<file path="src/rtl/oam_dma_ctrl.sv">
// OAM DMA sequencer: halts the CPU, copies one page into OAMDATA with get/put
// alignment, and otherwise passes CPU register accesses through to the PPU.
module oam_dma_ctrl #(
  parameter int unsigned DMA_LEN     = 256,
  parameter logic [2:0]  OAMDATA_REG = 3'd4
) (
  input  logic        clk,
  input  logic        reset,
  input  logic        dma_start,
  input  logic [7:0]  dma_page,
  input  logic [2:0]  cpu_ppu_address,
  input  logic [7:0]  cpu_ppu_wdata,
  input  logic        cpu_ppu_cs,
  input  logic        cpu_ppu_rw,
  input  logic [7:0]  mem_rdata,
  output logic        cpu_rdy,
  output logic [15:0] mem_addr,
  output logic        mem_rd,
  output logic [2:0]  ppu_address,
  output logic [7:0]  ppu_wdata,
  output logic        ppu_cs,
  output logic        ppu_rw,
  output logic        busy,
  output logic        done
);

  typedef enum logic [2:0] {
    IDLE,
    HALT,
    ALIGN,
    READ,
    WRITE
  } state_t;

  localparam logic [7:0] LAST_IDX = 8'(DMA_LEN - 1);

  state_t     state;
  logic       par;
  logic [7:0] idx;
  logic [7:0] page_q;
  logic       busy_q;
  logic       done_q;

  // busy_q is updated alongside every state change so cpu_rdy/busy come from
  // a single flop rather than a decode of the state vector.
  always_ff @(posedge clk) begin
    if (reset) begin
      state  <= IDLE;
      par    <= 1'b0;
      idx    <= '0;
      page_q <= '0;
      busy_q <= 1'b0;
      done_q <= 1'b0;
    end else begin
      par    <= ~par;
      done_q <= 1'b0;
      case (state)
        IDLE: begin
          if (dma_start) begin
            page_q <= dma_page;
            idx    <= '0;
            busy_q <= 1'b1;
            state  <= HALT;
          end
        end
        HALT: begin
          // par==1 now means the following cycle is a get cycle
          state <= par ? READ : ALIGN;
        end
        ALIGN: begin
          state <= READ;
        end
        READ: begin
          state <= WRITE;
        end
        WRITE: begin
          if (idx == LAST_IDX) begin
            idx    <= '0;
            busy_q <= 1'b0;
            done_q <= 1'b1;
            state  <= IDLE;
          end else begin
            idx   <= idx + 8'd1;
            state <= READ;
          end
        end
        default: begin
          busy_q <= 1'b0;
          state  <= IDLE;
        end
      endcase
    end
  end

  assign busy    = busy_q;
  assign cpu_rdy = ~busy_q;
  assign done    = done_q;

  always_comb begin
    mem_rd      = 1'b0;
    mem_addr    = '0;
    ppu_cs      = 1'b0;
    ppu_rw      = 1'b1;
    ppu_address = '0;
    ppu_wdata   = '0;
    case (state)
      IDLE, HALT: begin
        ppu_cs      = cpu_ppu_cs;
        ppu_rw      = cpu_ppu_rw;
        ppu_address = cpu_ppu_address;
        ppu_wdata   = cpu_ppu_wdata;
      end
      READ: begin
        mem_rd   = 1'b1;
        mem_addr = {page_q, idx};
      end
      WRITE: begin
        ppu_cs      = 1'b1;
        ppu_rw      = 1'b0;
        ppu_address = OAMDATA_REG;
        ppu_wdata   = mem_rdata;
      end
      default: begin
        ppu_cs = 1'b0;
      end
    endcase
  end

endmodule

</file>
<file path="config.mk">
export PLATFORM = asap7
export DESIGN_NAME = oam_dma_ctrl
export DESIGN_NICKNAME = d
export VERILOG_FILES = /design/src/rtl/oam_dma_ctrl.sv
export SDC_FILE = /design/constraint.sdc
export NUM_CORES = 1
export LEC_CHECK = 0
export BUFFER_PORTS_ARGS = -buffer_cell BUFx2_ASAP7_75t_R
export CAP_MARGIN = 20
export CELL_PAD_IN_SITES_DETAIL_PLACEMENT = 0
export CELL_PAD_IN_SITES_GLOBAL_PLACEMENT = 1
export CORE_AREA = 1 1 8.2 8.4
export CORNER = TC
export DETAILED_ROUTE_END_ITERATION = 8
export DIE_AREA = 0 0 9.2 9.4
export GPL_TIMING_DRIVEN = 0
export PLACE_DENSITY_LB_ADDON = 0.1
export SYNTH_ARGS = -nofsm -noshare
export SYNTH_HDL_FRONTEND = slang
export SYNTH_SLANG_ARGS = --single-unit
export TNS_END_PERCENT = 5
</file>
<file path="constraint.sdc">
# times in ps, capacitances in fF
create_clock -name clk -period 330 [get_ports clk]
set_input_delay 16.5 -clock clk [delete_from_list [all_inputs] [get_ports clk]]
set_output_delay 16.5 -clock clk [all_outputs]
set_load 1 [all_outputs]
</file>
==> results of run 1 <==
[cell type report]
| type | count | area, µm² |
|---|---|---|
| clock buffers | 4 | 0.3353 |
| well taps | 54 | 1.575 |
| repair buffers | 73 | 5.322 |
| multi-input cells | 96 | 9.754 |
| inverters | 12 | 0.5395 |
| flip-flops and latches | 22 | 6.430 |
| plain buffers | 10 | 0.7582 |
| fillers | 316 | 27.25 |
[critical path, stage by stage, from the launching register on]
cell	delay, ps
DFFHQNx2_ASAP7_75t_R	80
NAND2x1_ASAP7_75t_R	37
NOR2x2_ASAP7_75t_R	30
BUFx2_ASAP7_75t_R	38
AO32x1_ASAP7_75t_R	36
BUFx2_ASAP7_75t_R	21
[flip-flops by register name, summed over array words and instances, names as in the netlist]
register,count
page_q,8
par,1
idx,8
busy,1
state,3
done,1
[cells in the mapped netlist (all sizes together)]
cell and instances:
DFFHQN 22, NOR2 19, NAND2 13, INV 12, BUF 10, OA211 10
AO32 8, AND3 7, OR3 7, AOI21 5, OAI21 5, AND2 4
AO21 4, OA21 3, OR2 3, AOI211 2, OR4 2, AO221 1
AOI22 1, OR5 1, XOR2 1
[worst paths after layout]
kind                                   from  slack [ps]           end  cells after the start
worst max register to register       idx[0]          68          done                      4
worst min register to register       idx[3]          57        idx[3]                      1
worst min-delay path            dma_page[6]          10     page_q[6]                      3
worst max-delay path               state[1]          22  ppu_wdata[1]                      5
[kinds of logic (layout without fill, tap and decap cells)]
logic type / Yosys count / count (layout) / synth area share, %
simple gates: 56 / 56 / 28.56
xor+xnor: 1 / 1 / 0.9213
compound gates: 39 / 39 / 26.21
buf+inv: 22 / 99 / 7.454
flops: 22 / 22 / 36.85
[cell usage in the layout, fill, tap and decap left out, drive strengths merged]
master | Yosys | layout
BUF | 10 | 87
DFFHQN | 22 | 22
NOR2 | 19 | 19
NAND2 | 13 | 13
INV | 12 | 12
OA211 | 10 | 10
AO32 | 8 | 8
OR3 | 7 | 7
AND3 | 7 | 7
AOI21 | 5 | 5
OAI21 | 5 | 5
AND2 | 4 | 4
AO21 | 4 | 4
OR2 | 3 | 3
OA21 | 3 | 3
AOI211 | 2 | 2
OR4 | 2 | 2
XOR2 | 1 | 1
OR5 | 1 | 1
AOI22 | 1 | 1
AO221 | 1 | 1
[report_power, final]
group          internal (W)  switching [W]  total [W]
sequential        0.0000867     0.00000539  0.0000921
clock             0.0000149      0.0000238  0.0000387
combinational     0.0000298      0.0000266  0.0000564
total              0.000131      0.0000558   0.000187
[per-stage QoR]
stage,util [%],area [µm²],total power [W],cells,worst slack (ps)
after floorplan,-,17.41,0.0001314,140,80.02
after global placement,45.37,23.58,0.0001493,257,67.85
after detailed placement,45.37,23.58,0.0001498,257,67.82
after CTS,47.42,24.64,0.0001882,271,8.738
after global routing,47.56,24.71,0.0001943,271,8.368
final,47.56,24.71,0.0001872,271,22.15
[metal layers]
layer  vias to the layer above  global-route usage [%]
M7                           -                       0
M6                           0                       0
M5                           0                   3.335
M4                          42                   3.027
M3                          86                   11.58
M2                         768                   12.37
M1                         642                       -
[what timing repair did]
action                                  in CTS  in global routing
resized for setup                            0                  2
endpoints found under the setup margin       0                  7
endpoints found under the hold margin       12                  0
hold buffers                                10                  0
==> impl_table.tex, run 1 <==
\begin{tabular}{lr}
\hline
Metric & Value \\
\hline
\multicolumn{2}{l}{\textbf{Run status}} \\
\quad Result of the run & finished, final reports clean \\
\multicolumn{2}{l}{\textbf{Timing}} \\
\quad Final hold viol count & 0 \\
\quad Normalized max-slew margin & 75.68\% \\
\quad Worst Clk Skew & 5.410 ps \\
\quad Worst-case hold slack & 9.989 ps \\
\quad Setup\_tns & 0 ps \\
\quad Final-report max-slew violation count & 0 \\
\quad Setup repair after global routing missed its margin & false \\
\quad Worst slew pin tran & 77.81 ps \\
\quad Highest achievable clock rate & roughly 3200 MHz \\
\quad Finish-stage setup viols & 0 \\
\quad Final critical-path share of the clock period & 93.29\% \\
\quad Post-route minimum period & between 300 and 400 ps \\
\multicolumn{2}{l}{\textbf{CTS}} \\
\quad TritonCTS clock tree & built \\
\quad Number of H-tree branching levels & 1 \\
\quad Worst skew pair latency & about 50 ps \\
\quad TritonCTS Sinks & 22 \\
\quad Buffer count from post-CTS setup fixing & 0 \\
\quad Max Root-Sink Buffers & 2 \\
\quad Clk root buf & BUFx2\_ASAP7\_75t\_R \\
\quad TritonCTS Buffers & 3 \\
\quad CTS clk-pin slew, worst paths & 39 ps \\
\multicolumn{2}{l}{\textbf{Floorplanning}} \\
\quad Site row count & 27 \\
\quad Initial cell density of the core & 33.50\% \\
\quad I/O pins & 65 \\
\quad Die extent in y & approximately 9.4 µm \\
\quad Placeable core area & between 50 and 60 µm² \\
\quad Die width & 9.200 µm \\
\quad Full die area & 86.48 µm² \\
\multicolumn{2}{l}{\textbf{Logic synthesis}} \\
\quad Synthesized area divided by synthesized cell count & about 0.12 µm² \\
\quad Netlist area before placement & about 17 µm² \\
\quad Cell count after synthesis & 140 \\
\quad Total nets after synthesis & roughly 170 \\
\quad Share of the synthesized area in the top cell type & 36.85\% \\
\quad Distinct cell type count after synthesis & 24 \\
\quad Sequential cell area fraction in the yosys report & 36.85\% \\
\quad Ranking of synthesized cells by area & DFFHQNx1\_ASAP7\_75t\_R, NOR2x1\_ASAP7\_75t\_R, OA211x2\_ASAP7\_75t\_R \\
\quad Warnings from Yosys & 1 \\
\quad Register bit count reported by yosys & 22 \\
\quad Synth area leader & DFFHQNx1\_ASAP7\_75t\_R \\
\multicolumn{2}{l}{\textbf{Route}} \\
\quad Initial detailed-routing violation count & 32 \\
\quad Uppermost signal routing layer after detailed routing & M5 \\
\quad Number of design rule violations left after detail routing & 0 \\
\quad Number of iterations in the first detailed-routing pass & 2 \\
\quad Number of vias per cell after detailed routing & 5.675 \\
\quad M3 wire length & 176 µm \\
\quad Via total after detailed routing & 1,538 \\
\quad Mean routed wirelength per cell & 1.513 µm \\
\quad M2 wire length & 163 µm \\
\quad Routed wire length on M4 & 31 µm \\
\quad Post-Route WL & 410 µm \\
\quad Antenna-violating nets left & 0 \\
\multicolumn{2}{l}{\textbf{Placed design}} \\
\quad HPWL after detailed placement & roughly 330 µm \\
\quad IO Port Bufs & 63 \\
\quad Final Wtd Congestion & 0.5499 \\
\multicolumn{2}{l}{\textbf{Min path}} \\
\quad Class of the most critical hold timing path & in2reg \\
\multicolumn{2}{l}{\textbf{Setup path}} \\
\quad Critical path data arrival time & 291 ps \\
\quad Critical path endpoint category & output port \\
\quad Startpoint type of the worst setup path & flip-flop \\
\quad Crit Path Max Fanout & 10 \\
\quad Type of the worst setup path & reg2out \\
\quad CP required & roughly 310 ps \\
\multicolumn{2}{l}{\textbf{GRT}} \\
\quad Via count of the first global-routing pass & 1,653 \\
\quad Total global routing overflow & 0 \\
\quad First-pass GRT wire length & about 710 µm \\
\quad Total track usage & roughly 6\% \\
\quad Maximum number of pins on one net before global-route repair & 13 \\
\multicolumn{2}{l}{\textbf{Power}} \\
\quad Maximum resistive drop on vdd & 1641 µV \\
\quad Static Leak & between 20 and 25 nW \\
\quad Cell area power density & 7573 nW/µm² \\
\multicolumn{2}{l}{\textbf{Cells and area}} \\
\quad Area Growth Syn to Fin & 41.96\% \\
\quad Number of diodes added for antenna fixing & 0 \\
\quad Fraction of layout cells with a size suffix above 1 & 51.61\% \\
\quad Final net count & 250 \\
\multicolumn{2}{l}{\textbf{Flow run}} \\
\quad \# Max-Cap Violations & 0 \\
\hline
\end{tabular}
Note: power is estimated with default switching activity, not from simulation.
==> inputs of run 2 (changes only) <==
Settings changed: REMOVE_ABC_BUFFERS from default to 1.
==> impl_table.tex, run 2 (synthesis results as in run 1) <==
\begin{tabular}{lr}
\hline
Metric & Value \\
\hline
\multicolumn{2}{l}{\textbf{Run status}} \\
\quad Result of the run & finished, final reports clean \\
\multicolumn{2}{l}{\textbf{Floorplanning}} \\
\quad Site row count & 27 (unchanged) \\
\quad I/O pins & 65 (unchanged) \\
\quad Die width & 9.200 µm (unchanged) \\
\quad Die extent in y & 9.400 µm (unchanged) \\
\quad Full die area & 86.48 µm² (unchanged) \\
\quad Initial cell density of the core & 33.50\% (unchanged) \\
\quad Placeable core area & 51.96 µm² (unchanged) \\
\multicolumn{2}{l}{\textbf{Route}} \\
\quad Number of iterations in the first detailed-routing pass & 2 (unchanged) \\
\quad Number of vias per cell after detailed routing & 5.992 (+5.6\%) \\
\quad Number of design rule violations left after detail routing & 0 (unchanged) \\
\quad Antenna-violating nets left & 0 (unchanged) \\
\quad Via total after detailed routing & 1,564 (+1.7\%) \\
\quad Initial detailed-routing violation count & 65 (+100\%) \\
\quad Post-Route WL & 408 µm (-0.49\%) \\
\quad Mean routed wirelength per cell & 1.563 µm (+3.3\%) \\
\multicolumn{2}{l}{\textbf{GRT}} \\
\quad Total global routing overflow & 0 (unchanged) \\
\quad First-pass GRT wire length & 676 µm (-4.1\%) \\
\quad Via count of the first global-routing pass & 1,608 (-2.7\%) \\
\quad Total track usage & 6.046\% (-0.12 points) \\
\quad Maximum number of pins on one net before global-route repair & 22 (+9) \\
\multicolumn{2}{l}{\textbf{Setup path}} \\
\quad Startpoint type of the worst setup path & flip-flop \\
\quad Crit Path Max Fanout & 17 (+7) \\
\quad Cell family with the largest share of critical-path delay & flip-flops \\
\quad Critical path endpoint category & output port \\
\quad Critical path data arrival time & 298 ps (+7 ps) \\
\quad Critical path's slowest cell & DFFHQNx2\_ASAP7\_75t\_R \\
\quad Buffers and inverters on the worst path & 1 (-1) \\
\quad Longest individual stage delay on the worst path & 93 ps (+13 ps) \\
\quad CP required & 314 ps (about the same) \\
\quad Critical-path cell list & NAND2x1, NOR2x2, AO32x1, BUFx2 \\
\quad Type of the worst setup path & reg2out \\
\multicolumn{2}{l}{\textbf{Timing}} \\
\quad Final critical-path share of the clock period & 95.27\% (+2.0 points) \\
\quad Final hold viol count & 0 (unchanged) \\
\quad Final-report max-slew violation count & 0 (unchanged) \\
\quad Post-route minimum period & 314.4 ps (+6.553 ps) \\
\quad Worst Clk Skew & 4.890 ps (-0.5202 ps) \\
\quad Setup repair after global routing missed its margin & false \\
\quad Normalized max-slew margin & 55.66\% (-20 points) \\
\quad Setup\_tns & 0 ps (unchanged) \\
\quad Highest achievable clock rate & 3181 MHz (-2.1\%) \\
\quad Finish-stage setup viols & 0 (unchanged) \\
\quad Worst slew pin tran & 141.9 ps (+64.08 ps) \\
\multicolumn{2}{l}{\textbf{Cells and area}} \\
\quad Flip-flop and latch area & 6.444 µm² (+0.23\%) \\
\quad Number of diodes added for antenna fixing & 0 (unchanged) \\
\quad Fraction of layout cells with a size suffix above 1 & 50.24\% (-1.4 points) \\
\quad Commonest cells after routing, fill and taps aside & BUFx2\_ASAP7\_75t\_R, DFFHQNx1\_ASAP7\_75t\_R, NOR2x1\_ASAP7\_75t\_R, NAND2x1\_ASAP7\_75t\_R, INVx1\_ASAP7\_75t\_R \\
\quad Final net count & 240 (-4.0\%) \\
\quad Most common cell after layout, fill and taps aside & BUFx2\_ASAP7\_75t\_R \\
\quad Number of filler cells placed in the layout & 303 (-4.1\%) \\
\quad Area of the multi-input gates & 9.798 µm² (+0.45\%) \\
\quad Registers with the most flip-flops & idx (8), page\_q (8), state (3) \\
\quad Area Growth Syn to Fin & 37.94\% \\
\multicolumn{2}{l}{\textbf{Power}} \\
\quad Cell area power density & 7714 nW/µm² (+1.9\%) \\
\quad Maximum resistive drop on vdd & 1766 µV (+7.6\%) \\
\quad Static Leak & 19.88 nW (-4.6\%) \\
\quad Total Power Consumption & 0.0001852 W (-1.0\%) \\
\multicolumn{2}{l}{\textbf{Placed design}} \\
\quad IO Port Bufs & 64 (+1.6\%) \\
\quad HPWL after detailed placement & 319.5 µm (-4.0\%) \\
\quad Final Wtd Congestion & 0.4912 (-11\%) \\
\multicolumn{2}{l}{\textbf{CTS}} \\
\quad Worst skew pair latency & 48 ps (about the same) \\
\quad TritonCTS Buffers & 3 (unchanged) \\
\quad TritonCTS clock tree & built \\
\quad Max Root-Sink Buffers & 2 (unchanged) \\
\quad CTS clk-pin slew, worst paths & 39 ps (about the same) \\
\quad TritonCTS Sinks & 22 (unchanged) \\
\quad Number of H-tree branching levels & 1 (unchanged) \\
\quad Clk root buf & BUFx2\_ASAP7\_75t\_R \\
\multicolumn{2}{l}{\textbf{Flow run}} \\
\quad \# Max-Cap Violations & 0 (unchanged) \\
\multicolumn{2}{l}{\textbf{Min path}} \\
\quad Class of the most critical hold timing path & in2reg \\
\hline
\end{tabular}
## run 2: cell types whose count changed in the layout (fill, tap and decap cells not counted)
cell | before | now
DFFHQNx2_ASAP7_75t_R | 1 | 2
BUFx3_ASAP7_75t_R | 2 | 0
OR3x1_ASAP7_75t_R | 7 | 6
DFFHQNx1_ASAP7_75t_R | 21 | 20
BUFx2_ASAP7_75t_R | 84 | 76
OR3x4_ASAP7_75t_R | 0 | 1
## run 2: layout make-up
class	instances	share of cell area, %
multi-input combinational	96	40.80
inverter	12	2.247
tap	54	6.557
sequential	22	26.84
timing repair buffer	73	22.16
clock buffer	4	1.396
## run 2: metrics by stage
stage	hold WS, ps	setup slack (ps)	utilization [%]	std cells	cell area [µm²]
global route	0.6563	2.007	46.21	261	24.01
global placement	44.01	16.74	44.05	248	22.89
finish	1.635	15.60	46.21	261	24.01
detailed placement	44.81	13.83	44.05	248	22.89
CTS	0.2474	1.907	46.13	261	23.97
floorplan	12.19	55.96	-	130	16.65
## run 2: power breakdown
group	switching (W)	leakage, nW	internal, W
clock	0.0000243	0.341	0.0000149
combinational	0.0000244	14.5	0.0000280
sequential	0.00000698	5.01	0.0000867
total	0.0000556	19.9	0.000130
## run 2: final timing paths
path / slack (ps) / cells after the start / end / start
hold reg to reg: 58 / 1 / idx[3] / idx[3]
setup / recovery: 16 / 4 / ppu_wdata[1] / state[1]
setup reg to reg: 56 / 4 / idx[2] / state[1]
hold / removal: 2 / 3 / idx[4] / reset
## run 2: worst register-to-register path, stage by stage (launching register included)
cell                  delay (ps)
DFFHQNx2_ASAP7_75t_R          93
NAND2x1_ASAP7_75t_R           45
AO21x1_ASAP7_75t_R            64
OR3x1_ASAP7_75t_R             37
AND3x1_ASAP7_75t_R            26
## run 2: per-layer routing
metal	global-route usage (%)	wire length, µm	part of all wire [%]	vias up
M3	12.42	195	48	86
M5	2.588	39	9.6	0
M7	0	0	0	-
M1	-	-	-	622
M4	2.701	27	6.6	56
M6	0	0	0	0
M2	11.72	147	36	800
## run 2: repair_timing
item                                    CTS  global route
endpoints found under the setup margin   28            27
hold buffers                              9             0
setup buffers                             0             0
hold endpoints to repair                 10             0
resized for setup                         3             2
==> inputs of run 3 (changes only) <==
Settings changed: ABC_AREA from default to 1, CAP_MARGIN 20 to default, CORE_AREA 1 1 8.2 8.4 to 1 1 8.5 8.7, DIE_AREA 0 0 9.2 9.4 to 0 0 9.5 9.7.
==> impl_table.tex, run 3 <==
\begin{tabular}{lr}
\hline
Metric & Value \\
\hline
\multicolumn{2}{l}{\textbf{Placed design}} \\
\quad HPWL after detailed placement & 342.2 µm (+7.1\%) \\
\quad IO Port Bufs & 64 (unchanged) \\
\quad Placed cell count & 268 (+8.1\%) \\
\quad Final Wtd Congestion & 0.5623 (+14\%) \\
\multicolumn{2}{l}{\textbf{Logic synthesis}} \\
\quad Cell count after synthesis & 159 (+14\%) \\
\quad Share of the synthesized area in the top cell type & 32.67\% (-4.2 points) \\
\quad Leading cell type by number of instances after synthesis & NOR2x1\_ASAP7\_75t\_R \\
\quad Most frequently used flop master after synthesis & DFFHQNx1\_ASAP7\_75t\_R \\
\quad List of most frequent post-synthesis cells & NOR2x1\_ASAP7\_75t\_R, DFFHQNx1\_ASAP7\_75t\_R, OA21x2\_ASAP7\_75t\_R \\
\quad Register bit count reported by yosys & 22 (unchanged) \\
\quad Synth area leader & DFFHQNx1\_ASAP7\_75t\_R \\
\quad Distinct cell type count after synthesis & 24 (unchanged) \\
\quad Warnings from Yosys & 1 (unchanged) \\
\quad Sequential cell area fraction in the yosys report & 32.67\% (-4.2 points) \\
\quad Post-synth ARST share & 0\% (unchanged) \\
\quad Ranking of synthesized cells by area & DFFHQNx1\_ASAP7\_75t\_R, NOR2x1\_ASAP7\_75t\_R, AOI21x1\_ASAP7\_75t\_R \\
\quad Synthesized area divided by synthesized cell count & 0.1235 µm² (-0.67\%) \\
\quad Netlist area before placement & 19.64 µm² (+13\%) \\
\multicolumn{2}{l}{\textbf{Power}} \\
\quad Cell internal power dissipation & 0.0001333 W (+2.8\%) \\
\quad Switching part of the total & 33.26\% (+3.2 points) \\
\quad Maximum resistive drop on vdd & 1569 µV (-11\%) \\
\quad Cell area power density & 7670 nW/µm² (-0.56\%) \\
\quad Clock share of power & 18.2\% (-3.0 points) \\
\quad Net load switching power & 0.00006643 W (+19\%) \\
\quad Static Leak & 22.36 nW (+12\%) \\
\quad Seq pwr share & 49.7\% (-0.9 points) \\
\quad Power share of the combinational group & 32.1\% (+3.8 points) \\
\multicolumn{2}{l}{\textbf{Timing}} \\
\quad Highest achievable clock rate & 3232 MHz (+1.6\%) \\
\quad Normalized max-slew margin & 55.11\% (-0.55 points) \\
\quad Final-report max-slew violation count & 0 (unchanged) \\
\quad Worst slew pin tran & 143.6 ps (+1.751 ps) \\
\quad Setup\_tns & 0 ps (unchanged) \\
\quad Setup repair after global routing missed its margin & false \\
\quad Post-route minimum period & 309.4 ps (-5.032 ps) \\
\quad Worst Clk Skew & 4.043 ps (-0.8473 ps) \\
\quad Finish-stage setup viols & 0 (unchanged) \\
\quad Final critical-path share of the clock period & 93.75\% (-1.5 points) \\
\quad Final hold viol count & 0 (unchanged) \\
\multicolumn{2}{l}{\textbf{Cells and area}} \\
\quad Fraction of layout cells with a size suffix above 1 & 50.21\% (about the same) \\
\quad Final net count & 266 (+11\%) \\
\quad Commonest cells after routing, fill and taps aside & BUFx2\_ASAP7\_75t\_R, NOR2x1\_ASAP7\_75t\_R, DFFHQNx1\_ASAP7\_75t\_R, OA21x2\_ASAP7\_75t\_R, INVx1\_ASAP7\_75t\_R \\
\quad Non-filler cells in the finished layout & 289 (+11\%) \\
\quad Number of diodes added for antenna fixing & 0 (unchanged) \\
\quad Registers with the most flip-flops & idx (8), page\_q (8), state (3) \\
\quad Area Growth Syn to Fin & 32.59\% \\
\quad Most common cell after layout, fill and taps aside & BUFx2\_ASAP7\_75t\_R \\
\multicolumn{2}{l}{\textbf{GRT}} \\
\quad Total global routing overflow & 0 (unchanged) \\
\quad Maximum number of pins on one net before global-route repair & 29 (+32\%) \\
\quad First-pass GRT wire length & 733 µm (+8.4\%) \\
\quad Via count of the first global-routing pass & 1,659 (+3.2\%) \\
\quad Total track usage & 6.033\% (-0.012 points) \\
\multicolumn{2}{l}{\textbf{Setup path}} \\
\quad Critical path's slowest cell & DFFHQNx2\_ASAP7\_75t\_R \\
\quad Critical-path cell list & NAND2x2, NOR2x1, AO32x1, BUFx2 \\
\quad Critical path endpoint category & output port \\
\quad Buffers and inverters on the worst path & 1 (unchanged) \\
\quad Cell family with the largest share of critical-path delay & flip-flops \\
\quad Critical path data arrival time & 293 ps (-5 ps) \\
\quad Crit Path Max Fanout & 15 (-2) \\
\quad Startpoint type of the worst setup path & flip-flop \\
\quad Longest individual stage delay on the worst path & 99 ps (+7 ps) \\
\quad Type of the worst setup path & reg2out \\
\quad CP required & 314 ps (about the same) \\
\multicolumn{2}{l}{\textbf{Floorplanning}} \\
\quad Site row count & 28 (+3.7\%) \\
\quad Placeable core area & 56.34 µm² (+8.4\%) \\
\quad I/O pins & 65 (unchanged) \\
\quad Full die area & 92.15 µm² (+6.6\%) \\
\quad Initial cell density of the core & 34.86\% (+1.4 points) \\
\quad Die extent in y & 9.700 µm (+3.2\%) \\
\quad Die width & 9.500 µm (+3.3\%) \\
\multicolumn{2}{l}{\textbf{Route}} \\
\quad Via total after detailed routing & 1,568 (+0.26\%) \\
\quad Number of vias per cell after detailed routing & 5.426 (-9.5\%) \\
\quad Number of design rule violations left after detail routing & 0 (unchanged) \\
\quad Mean routed wirelength per cell & 1.471 µm (-5.9\%) \\
\quad Post-Route WL & 425 µm (+4.2\%) \\
\quad Antenna-violating nets left & 0 (unchanged) \\
\quad Initial detailed-routing violation count & 9 (-86\%) \\
\quad Number of iterations in the first detailed-routing pass & 2 (unchanged) \\
\multicolumn{2}{l}{\textbf{CTS}} \\
\quad TritonCTS clock tree & built \\
\quad CTS clk-pin slew, worst paths & 40 ps (+2 ps) \\
\quad Worst skew pair latency & 49 ps (about the same) \\
\quad Clk root buf & BUFx2\_ASAP7\_75t\_R \\
\quad TritonCTS Buffers & 3 (unchanged) \\
\quad TritonCTS Sinks & 22 (unchanged) \\
\quad Max Root-Sink Buffers & 2 (unchanged) \\
\quad Number of H-tree branching levels & 1 (unchanged) \\
\multicolumn{2}{l}{\textbf{Min path}} \\
\quad Class of the most critical hold timing path & in2reg \\
\multicolumn{2}{l}{\textbf{Flow run}} \\
\quad \# Max-Cap Violations & 0 (unchanged) \\
\multicolumn{2}{l}{\textbf{Run status}} \\
\quad Result of the run & finished, final reports clean \\
\hline
\end{tabular}
==> run 3: changes by cell type in the layout (fill, tap and decap cells not counted), moves of 3 or more <==
cell and delta:
OR2x2_ASAP7_75t_R -3, OR3x1_ASAP7_75t_R -5, OA21x2_ASAP7_75t_R +13, INVx1_ASAP7_75t_R +4
AOI21x1_ASAP7_75t_R +9, AO21x1_ASAP7_75t_R +3, NOR2x1_ASAP7_75t_R +4, AND2x2_ASAP7_75t_R +3
OA211x2_ASAP7_75t_R -10, BUFx2_ASAP7_75t_R +8, AND3x1_ASAP7_75t_R +6, NAND2x1_ASAP7_75t_R -5
==> run 3: cell families (layout without fill, tap and decap cells) <==
kind of cell / after synthesis / count (layout) / synth area share [%]
buf+inv: 29 / 103 / 12.10
flops: 22 / 22 / 32.67
compound gates: 51 / 51 / 28.51
simple gates: 57 / 57 / 26.73
==> run 3: power by group through the flow <==
stage	clock network, W	logic [W]	registers, W
3_3_place_gp	0	0.0000612	0.000102
2_1_floorplan	0	0.0000406	0.000101
5_1_grt	0.0000402	0.0000678	0.000100
3_5_place_dp	0	0.0000616	0.000102
6_report	0.0000363	0.0000642	0.0000992
4_1_cts	0.0000372	0.0000649	0.0000988
==> run 3: per-layer routing <==
| metal | global-route usage [%] | wire [µm] | vias up |
|---|---|---|---|
| M5 | 2.516 | 21 | 0 |
| M4 | 3.964 | 50 | 28 |
| M7 | 0 | 0 | - |
| M2 | 11.89 | 161 | 777 |
| M1 | - | - | 681 |
| M3 | 11.33 | 192 | 82 |
| M6 | 0 | 0 | 0 |
==> run 3: final cells by class <==
class                   instances  area, µm²
fillers                       307      30.30
multi-input cells             108      10.91
flip-flops and latches         22      6.459
repair buffers                 81      5.905
well taps                      56      1.633
inverters                      18     0.8456
clock buffers                   3     0.2187
clock inverters                 1    0.07290
==> run 3: what timing repair did <==
item                                    CTS  global route
hold endpoints to repair                 10             0
setup buffers                             0             0
resized for setup                         2             2
hold buffers                             17             0
endpoints found under the setup margin   19             9
==> run 3: path summary, 6_finish.rpt <==
check                 endpoint  startpoint  depth (start not counted)  slack (ps)
setup / recovery  ppu_wdata[4]    state[1]                          4          21
hold / removal            busy       reset                          3          13
hold reg to reg            par         par                          1          64
setup reg to reg     page_q[1]    state[2]                          3          54
==> run 3: through the flow <==
stage,utilization [%],worst slack (ps),cell area (µm²),hold WS [ps],power (W)
3_3_place_gp,43.32,14.81,24.41,43.94,0.0001633
2_1_floorplan,-,46.15,18.11,11.21,0.0001418
4_1_cts,46.09,6.982,25.97,12.72,0.0002009
6_report,46.22,20.63,26.04,13.12,0.0001997
3_5_place_dp,43.32,10.71,24.41,44.23,0.0001639
5_1_grt,46.22,5.194,26.04,11.29,0.0002080
==> run 3: worst reg2reg max path: cells and delay by family, from the launching register on <==
kind             cells  stage delay, ps
AO/OA/AOI/OAI        1              47
flip-flops           1             115
AND/OR/NAND/NOR      2             106
